## config.mk

```make
export PLATFORM = asap7
export DESIGN_NAME = unidad_control_mc
export DESIGN_NICKNAME = d
export VERILOG_FILES = /design/src/rtl/uc_pkg.sv /design/src/rtl/uc_decoder.sv /design/src/rtl/unidad_control_mc.sv
export SDC_FILE = /design/constraint.sdc
export NUM_CORES = 1
export LEC_CHECK = 0
export ABC_AREA = 1
export BUFFER_PORTS_ARGS = -buffer_cell BUFx2_ASAP7_75t_R
export CAP_MARGIN = 10
export CORE_ASPECT_RATIO = 0.6
export CORE_MARGIN = 1.5
export CORE_UTILIZATION = 40
export CORNER = BC
export DETAILED_ROUTE_END_ITERATION = 10
export GPL_TIMING_DRIVEN = 0
export PLACE_DENSITY = 0.72
export SLEW_MARGIN = 20
export SYNTH_ARGS = -nofsm -noshare
export SYNTH_HDL_FRONTEND = slang
export SYNTH_SLANG_ARGS = --single-unit
```

## constraint.sdc

```tcl
# times in ps, capacitances in fF
create_clock -name clk -period 160 [get_ports clk]
set_clock_uncertainty 5 [all_clocks]
set_input_delay 8 -clock clk [delete_from_list [all_inputs] [get_ports clk]]
set_output_delay 8 -clock clk [all_outputs]
set_load 5 [all_outputs]
```

## src/rtl/uc_pkg.sv

```systemverilog
// Package for the multi-cycle control unit.
// Holds the FSM state encoding, the opcode constants and the decoded
// control-vector type shared by the decoder and the top level.
package uc_pkg;

    typedef enum logic [1:0] {
        ST_IDLE  = 2'd0,
        ST_FETCH = 2'd1,
        ST_EXEC  = 2'd2,
        ST_HALT  = 2'd3
    } state_t;

    // LI ignores the two low opcode bits, so only its 4-bit prefix is matched.
    localparam logic [3:0] OPC_LI   = 4'b1000;
    localparam logic [5:0] OPC_J    = 6'b100100;
    localparam logic [5:0] OPC_JZ   = 6'b100101;
    localparam logic [5:0] OPC_JNZ  = 6'b100110;
    localparam logic [5:0] OPC_HALT = 6'b100111;
    localparam logic [5:0] OPC_NOP  = 6'b101000;

    typedef struct packed {
        logic       pc_en;
        logic       s_inc;
        logic       s_inm;
        logic       we3;
        logic       wez;
        logic [2:0] op;
        logic       halt;
        logic       illegal;
    } ctrl_t;

endpackage

```

## src/rtl/uc_decoder.sv

```systemverilog
// Combinational opcode decoder for the control unit.
// Ports:
//   opcode  in   6  instruc[15:10] from the datapath
//   z       in   1  registered zero flag
//   ctrl    out     control vector valid for an EXEC cycle
module uc_decoder
    import uc_pkg::*;
(
    input  logic [5:0] opcode,
    input  logic       z,
    output ctrl_t      ctrl
);

    always_comb begin
        ctrl       = '0;
        ctrl.pc_en = 1'b1;
        ctrl.s_inc = 1'b1;
        if (!opcode[5]) begin
            // ALU class: operation select comes straight from the opcode.
            ctrl.op  = opcode[4:2];
            ctrl.we3 = 1'b1;
            ctrl.wez = 1'b1;
        end else if (opcode[5:2] == OPC_LI) begin
            ctrl.we3   = 1'b1;
            ctrl.s_inm = 1'b1;
        end else begin
            case (opcode)
                OPC_J:    ctrl.s_inc = 1'b0;
                OPC_JZ:   ctrl.s_inc = ~z;
                OPC_JNZ:  ctrl.s_inc = z;
                OPC_HALT: begin
                    ctrl.pc_en = 1'b0;
                    ctrl.halt  = 1'b1;
                end
                OPC_NOP:  ctrl.s_inc = 1'b1;
                // Undefined opcodes behave as NOP but are flagged.
                default:  ctrl.illegal = 1'b1;
            endcase
        end
    end

endmodule

```

## src/rtl/unidad_control_mc.sv

```systemverilog
// Multi-cycle control unit for the 8-bit microcontroller datapath.
// Every instruction takes FETCH + EXEC so the synchronous program memory
// has a full cycle to present the opcode. Also sequences start/halt and
// counts retired instructions.
// Ports:
//   clk      in   1      system clock
//   reset    in   1      synchronous active-low reset
//   go       in   1      start execution from IDLE
//   opcode   in   6      instruc[15:10]
//   z        in   1      registered zero flag
//   pc_en    out  1      PC load enable
//   s_inc    out  1      1 = PC+1, 0 = jump target
//   s_inm    out  1      1 = write immediate, 0 = ALU result
//   we3      out  1      register-file write enable
//   wez      out  1      zero-flag load enable
//   op       out  3      ALU operation
//   halted   out  1      high while halted
//   illegal  out  1      pulse in EXEC of an undefined opcode
//   retired  out  CNT_W  instructions completed since reset
module unidad_control_mc
    import uc_pkg::*;
#(
    parameter int unsigned CNT_W = 16
) (
    input  logic             clk,
    input  logic             reset,
    input  logic             go,
    input  logic [5:0]       opcode,
    input  logic             z,
    output logic             pc_en,
    output logic             s_inc,
    output logic             s_inm,
    output logic             we3,
    output logic             wez,
    output logic [2:0]       op,
    output logic             halted,
    output logic             illegal,
    output logic [CNT_W-1:0] retired
);

    state_t           state_q;
    logic [CNT_W-1:0] retired_q;
    logic             halted_q;
    ctrl_t            dec;

    uc_decoder u_decoder (
        .opcode (opcode),
        .z      (z),
        .ctrl   (dec)
    );

    always_ff @(posedge clk) begin
        if (!reset) begin
            state_q   <= ST_IDLE;
            retired_q <= '0;
            halted_q  <= 1'b0;
        end else begin
            unique case (state_q)
                ST_IDLE:  if (go) state_q <= ST_FETCH;
                ST_FETCH: state_q <= ST_EXEC;
                ST_EXEC: begin
                    if (dec.halt) begin
                        state_q  <= ST_HALT;
                        halted_q <= 1'b1;
                    end else begin
                        state_q   <= ST_FETCH;
                        retired_q <= retired_q + 1'b1;
                    end
                end
                ST_HALT:  state_q <= ST_HALT;
                default:  state_q <= ST_IDLE;
            endcase
        end
    end

    // Decoded controls are only exposed in EXEC; write enables are gated by
    // reset so a reset landing mid-EXEC never disturbs the datapath.
    always_comb begin
        pc_en   = 1'b0;
        s_inc   = 1'b1;
        s_inm   = 1'b0;
        we3     = 1'b0;
        wez     = 1'b0;
        op      = 3'b000;
        illegal = 1'b0;
        if (state_q == ST_EXEC) begin
            pc_en   = dec.pc_en & reset;
            s_inc   = dec.s_inc;
            s_inm   = dec.s_inm;
            we3     = dec.we3 & reset;
            wez     = dec.wez & reset;
            op      = dec.op;
            illegal = dec.illegal;
        end
    end

    assign halted  = halted_q;
    assign retired = retired_q;

endmodule
```

==> impl_metrics.env, run 1 <==
export IMPL_fp_row_count=18
export IMPL_root_buffer="BUFx2"
export IMPL_yosysTopAreaCell="DFFHQNx1"
export IMPL_ys_warn_count=1
export IMPL_grt_pass1_vias=1451
export IMPL_grt_overflow=0
export IMPL_worstSetupEndpoint="pc_en"
export IMPL_clk_path_buf_depth=2
export IMPL_place_gp_congestion=0.473
export IMPL_synth_most_common_cell="INVx1"
export IMPL_slew_violations=0
export IMPL_cts_clk_slew_worst_paths_ps=23
export IMPL_regToRegEndpoint="retired[3]$_SDFFE_PN0P_"
export IMPL_finalCritPeriodShare=1.10
export IMPL_startpoint_type="flip-flop"
export IMPL_wl_um=409
export IMPL_drtIter0Drc=43
export IMPL_num_antenna_cells=0
export IMPL_io_pins=36
export IMPL_ff2ff_path_depth=8
export IMPL_peakVddDrop_mv=5.19
export IMPL_dpl_hpwl_um=300
export IMPL_max_slew_margin_rel=0.870
export IMPL_cp_slowest_cell="DFFHQNx1"
export IMPL_start_util=0.425
export IMPL_layout_nets=223
export IMPL_syn2layout_area_growth_pct=40.8
export IMPL_path_cells="INVx2 -> NAND2x2 -> AOI21x1 -> BUFx12 -> AND2x4 -> BUFx6f"
export IMPL_synth_seq_area_share=0.312
export IMPL_synth_seq_cells=19
export IMPL_fp_dieW_um=11.6
export IMPL_min_path_type="in2reg"
export IMPL_p_per_area_mw_per_mm2=13300
export IMPL_clk_latency_ps=34
export IMPL_cap_violations=0
export IMPL_synth_top_area_share=0.312
export IMPL_synthTopCellsByArea="DFFHQNx1, NOR2x1, INVx1"
export IMPL_setup_tns_ps=-94.7
export IMPL_rsz0062_at_grt="true"
export IMPL_cts_htree_levels=1
export IMPL_setup_slack_ps=-15.4
export IMPL_place_area_um2=21.3
export IMPL_numCtsBuffers=3
export IMPL_r2r_setup_slack_ps=-7
export IMPL_async_flop_share=0
export IMPL_critPathCaptureType="output pin"
export IMPL_ant_nets=0
export IMPL_p_leak_uw=0.0171
export IMPL_outcome="finished, violations left"
export IMPL_crit_start="state_q[1]$_SDFFE_PN0P_"
export IMPL_drive_above_1_share=0.491
export IMPL_cp_arrival_ps=162
export IMPL_crit_required_ps=147
export IMPL_drtPass1Iterations=2
export IMPL_clock_sinks=19
export IMPL_drc=0
export IMPL_grt_pass1_wl_um=669
export IMPL_grt_max_degree=11
export IMPL_fin_area_um2=25.0
export IMPL_critical_path_depth=6
export IMPL_synthDistinctLibCells=24
export IMPL_finalHoldViolations=0
export IMPL_grt_total_usage=0.0533
export IMPL_syn_nets=162
export IMPL_finalSetupViolCount=18
export IMPL_path_max_fanout=4
export IMPL_port_buffers=34
export IMPL_cts_tree="done"
export IMPL_die_h_um=8.16
export IMPL_via_per_inst=5.60
export IMPL_netlist_area_um2=17.7
export IMPL_worstSetupPathType="reg2out"
export IMPL_dieArea_um2=94.6
export IMPL_synthTopCellsByCount="INVx1, DFFHQNx1, NOR2x1"
export IMPL_crit_family="buffers and inverters"
export IMPL_min_period_ps=175
export IMPL_syn_area_per_cell_um2=0.117
export IMPL_violations="setup timing"
export IMPL_slowest_delay_ps=42
export IMPL_wire_per_inst_um=1.65
export IMPL_hold_worst_slack_ps=2.19
export IMPL_synth_ff_type="DFFHQNx1"
export IMPL_crit_buf_inv=3
export IMPL_core_um2=41.7
export IMPL_place_ws_ps=-17.5
export IMPL_tightest_slew_ps=41.5
export IMPL_fmax_mhz=5700
export IMPL_routed_via_count=1389
export IMPL_r2r_start="state_q[1]$_SDFFE_PN0P_"
export IMPL_synthCells=152
export IMPL_final_core_utilization=0.599
-- registers in the layout (all words and copies together) (netlist names) --
register	count
retired	16
halted	1
state_q	2
-- kinds of logic (layout without fill, tap and decap cells) --
family,count (synthesis),after routing,synth area share
buf+inv,35,95,0.106
xor+xnor,1,1,0.00904
compound gates,25,25,0.153
flops,19,19,0.312
simple gates,72,72,0.420
-- layer usage --
| layer | GRT usage | vias to the layer above | wire length [µm] | part of all wire |
|---|---|---|---|---|
| M7 | 0 | - | 0 | 0 |
| M6 | 0 | 0 | 0 | 0 |
| M5 | 0.0145 | 0 | 18 | 0.044 |
| M4 | 0.0218 | 29 | 25 | 0.061 |
| M3 | 0.110 | 59 | 210 | 0.51 |
| M2 | 0.112 | 714 | 154 | 0.38 |
| M1 | - | 587 | - | - |
-- metrics by stage --
step,std cells,total power (µW)
finish,248,332
global route,248,339
CTS,246,329
detailed placement,222,233
global placement,222,232
floorplan,152,221
-- where the power goes --
part,switching [µW],internal (µW),total (µW)
Sequential,1.77,180,182
Combinational,33.2,27.5,60.7
Clock,55.8,33.5,89.3
-- layout by cell type, fill, tap and decap left out --
cell,netlist,layout
AND3x1,10,10
OR4x1,2,2
NAND3x2,0,2
NOR2x1,19,16
XOR2x2,1,1
OR2x2,2,2
OAI21x1,8,8
BUFx3,0,16
BUFx12,0,1
NAND2x1,13,7
OA21x2,2,2
NOR2x2,3,6
INVx2,2,5
AND4x1,1,1
NAND3x1,5,3
NOR3x1,2,1
BUFx6f,0,5
AND2x2,7,6
INVx6,0,1
NAND2x2,6,12
BUFx2,2,40
BUFx12f,1,1
NOR3x2,0,1
INVx1,29,26
AND2x4,1,2
DFFHQNx1,19,19
AO21x1,6,6
AND3x2,1,1
AOI21x1,9,9
-- worst min-delay path: cells and delay by family --
family                 cells  cell delay [ps]
and+or+nand+nor            2               25
buffers and inverters      1               13
AOI/OAI and AO/OA          1                8
-- cell type report --
class	count	area (µm²)
Timing Repair Buffer	56	4.87
Clock buffer	4	0.292
Fill cell	211	16.8
Inverter	32	1.55
Tap cell	36	1.05
Multi-Input combinational cell	98	11.3
Sequential cell	19	5.54
Buffer	3	0.379
-- repair_timing --
action / 4_1_cts / 5_1_grt
setup buffers: 17 / 3
hold buffers: 4 / 0
resized for setup: 19 / 11
endpoints found under the setup margin: 24 / 25
hold endpoints to repair: 8 / 0
pin swaps: 13 / 10
-- how the worst min path moves through the flow --
stage               slack (ps)      start  depth (start not counted)                       end
detailed placement          26      reset                          3  retired[13]$_SDFFE_PN0P_
floorplan                   19         go                          2   state_q[0]$_SDFFE_PN0P_
global route                 3  opcode[3]                          4   state_q[1]$_SDFFE_PN0P_
global placement            26      reset                          3  retired[13]$_SDFFE_PN0P_
finish                       2  opcode[3]                          4   state_q[1]$_SDFFE_PN0P_
CTS                        0.6  opcode[3]                          4   state_q[1]$_SDFFE_PN0P_
Power figures use the tool's default switching activity.
==> inputs of run 2 (changes only) <==
--- a/config.mk
+++ b/config.mk
@@ -10,11 +10,12 @@
 export CAP_MARGIN = 10
 export CORE_ASPECT_RATIO = 0.6
 export CORE_MARGIN = 1.5
-export CORE_UTILIZATION = 40
+export CORE_UTILIZATION = 48
 export CORNER = BC
 export DETAILED_ROUTE_END_ITERATION = 10
 export GPL_TIMING_DRIVEN = 0
-export PLACE_DENSITY = 0.72
+export PLACE_DENSITY = 0.82
+export SKIP_CTS_REPAIR_TIMING = 1
 export SLEW_MARGIN = 20
 export SYNTH_ARGS = -nofsm -noshare
 export SYNTH_HDL_FRONTEND = slang
==> impl_metrics.env, run 2 (same netlist as run 1, synthesis figures left out) <==
export IMPL_outcome="finished, violations left"
export IMPL_violations="setup timing"
export IMPL_grt_pass1_vias=1280
export IMPL_min_from="reset"
export IMPL_die_h_um=7.71
export IMPL_via_per_inst=6.14
export IMPL_finalHoldViolations=0
export IMPL_critPathCaptureType="output pin"
export IMPL_register_area_um2=5.54
export IMPL_cts_htree_levels=1
export IMPL_final_cell_mix="BUFx2, INVx1, DFFHQNx1"
export IMPL_slew_violations=0
export IMPL_fmax_mhz=5420
export IMPL_cp_arrival_ps=171
export IMPL_crit_required_ps=147
export IMPL_cts_clk_slew_worst_paths_ps=25
export IMPL_r2r_start="state_q[0]$_SDFFE_PN0P_"
export IMPL_crit_start="state_q[0]$_SDFFE_PN0P_"
export IMPL_path_max_fanout=6
export IMPL_dpl_hpwl_um=294
export IMPL_port_buffers=34
export IMPL_clock_sinks=19
export IMPL_rsz0062_at_grt="true"
export IMPL_grt_max_degree=12
export IMPL_finalSetupViolCount=21
export IMPL_cap_violations=0
export IMPL_tightest_slew_ps=39.9
export IMPL_wl_um=417
export IMPL_routed_via_count=1493
export IMPL_drtPass1Iterations=3
export IMPL_wire_per_inst_um=1.72
export IMPL_setup_slack_ps=-24.4
export IMPL_min_path_type="in2reg"
export IMPL_grt_overflow=0
export IMPL_startpoint_type="flip-flop"
export IMPL_grt_total_usage=0.0525
export IMPL_drc=0
export IMPL_dieArea_um2=83.6
export IMPL_finalPower_uw=368
export IMPL_cts_tree="done"
export IMPL_p_leak_uw=0.0172
export IMPL_numCtsBuffers=3
export IMPL_largest_register_ffs=16
export IMPL_io_pins=36
export IMPL_r2r_setup_slack_ps=-21
export IMPL_fillers=151
export IMPL_num_antenna_cells=0
export IMPL_layout_commonest_cell="BUFx2"
export IMPL_min_period_ps=184
export IMPL_syn2layout_area_growth_pct=40.2
export IMPL_start_util=0.525
export IMPL_clk_latency_ps=35
export IMPL_worstSetupPathType="reg2out"
export IMPL_max_slew_margin_rel=0.875
export IMPL_clk_path_buf_depth=2
export IMPL_fp_row_count=16
export IMPL_grt_pass1_wl_um=570
export IMPL_drive_above_1_share=0.469
export IMPL_setup_tns_ps=-236
export IMPL_layout_nets=222
export IMPL_fin_area_um2=24.9
export IMPL_fp_dieW_um=10.8
export IMPL_peakVddDrop_mv=4.07
export IMPL_p_per_area_mw_per_mm2=14800
export IMPL_place_area_um2=21.2
export IMPL_multi_input_area_um2=11.1
export IMPL_core_um2=33.8
export IMPL_root_buffer="BUFx2"
export IMPL_drtIter0Drc=24
export IMPL_finalCritPeriodShare=1.15
export IMPL_ant_nets=0
export IMPL_place_gp_congestion=0.489
export IMPL_place_ws_ps=-17.9
## run 2: layer usage
metal,wire length (µm),vias to the layer above,share of wire,track usage
M7,0,-,0,0
M6,0,0,0,0
M5,24,0,0.058,0.0266
M4,35,34,0.084,0.0234
M3,199,87,0.48,0.0998
M2,158,787,0.38,0.107
M1,-,585,-,-
## run 2: path summary, 6_finish.rpt
kind	end	cells after the start
max reg2reg	retired[0]$_SDFFE_PN0P_	8
min	retired[15]$_SDFFE_PN0P_	4
max	illegal	4
min reg2reg	halted$_SDFFE_PN0P_	1
## run 2: critical path, stage by stage, from the launching register on
cell,delay [ps]
DFFHQNx1,47
NAND2x1,17
INVx1,24
AND4x1,26
BUFx2,20
## run 2: where the power goes
group,switching [µW],internal [µW]
Sequential,1.59,180
Clock,58.7,67.6
Combinational,32.6,28.0
## run 2: through the flow
step | std cells | hold slack, ps | util
2_1_floorplan | 152 | 19.0 | -
3_3_place_gp | 218 | 25.7 | 0.628
3_5_place_dp | 218 | 25.8 | 0.628
4_1_cts | 222 | -14.9 | 0.641
5_1_grt | 243 | 0.451 | 0.735
6_report | 243 | 0.417 | 0.735
## run 2: layout make-up
type | instances | area share
plain buffers | 3 | 0.0152
flip-flops and latches | 19 | 0.223
well taps | 32 | 0.0375
repair buffers | 55 | 0.200
multi-input cells | 98 | 0.447
inverters | 32 | 0.0598
clock buffers | 4 | 0.0182
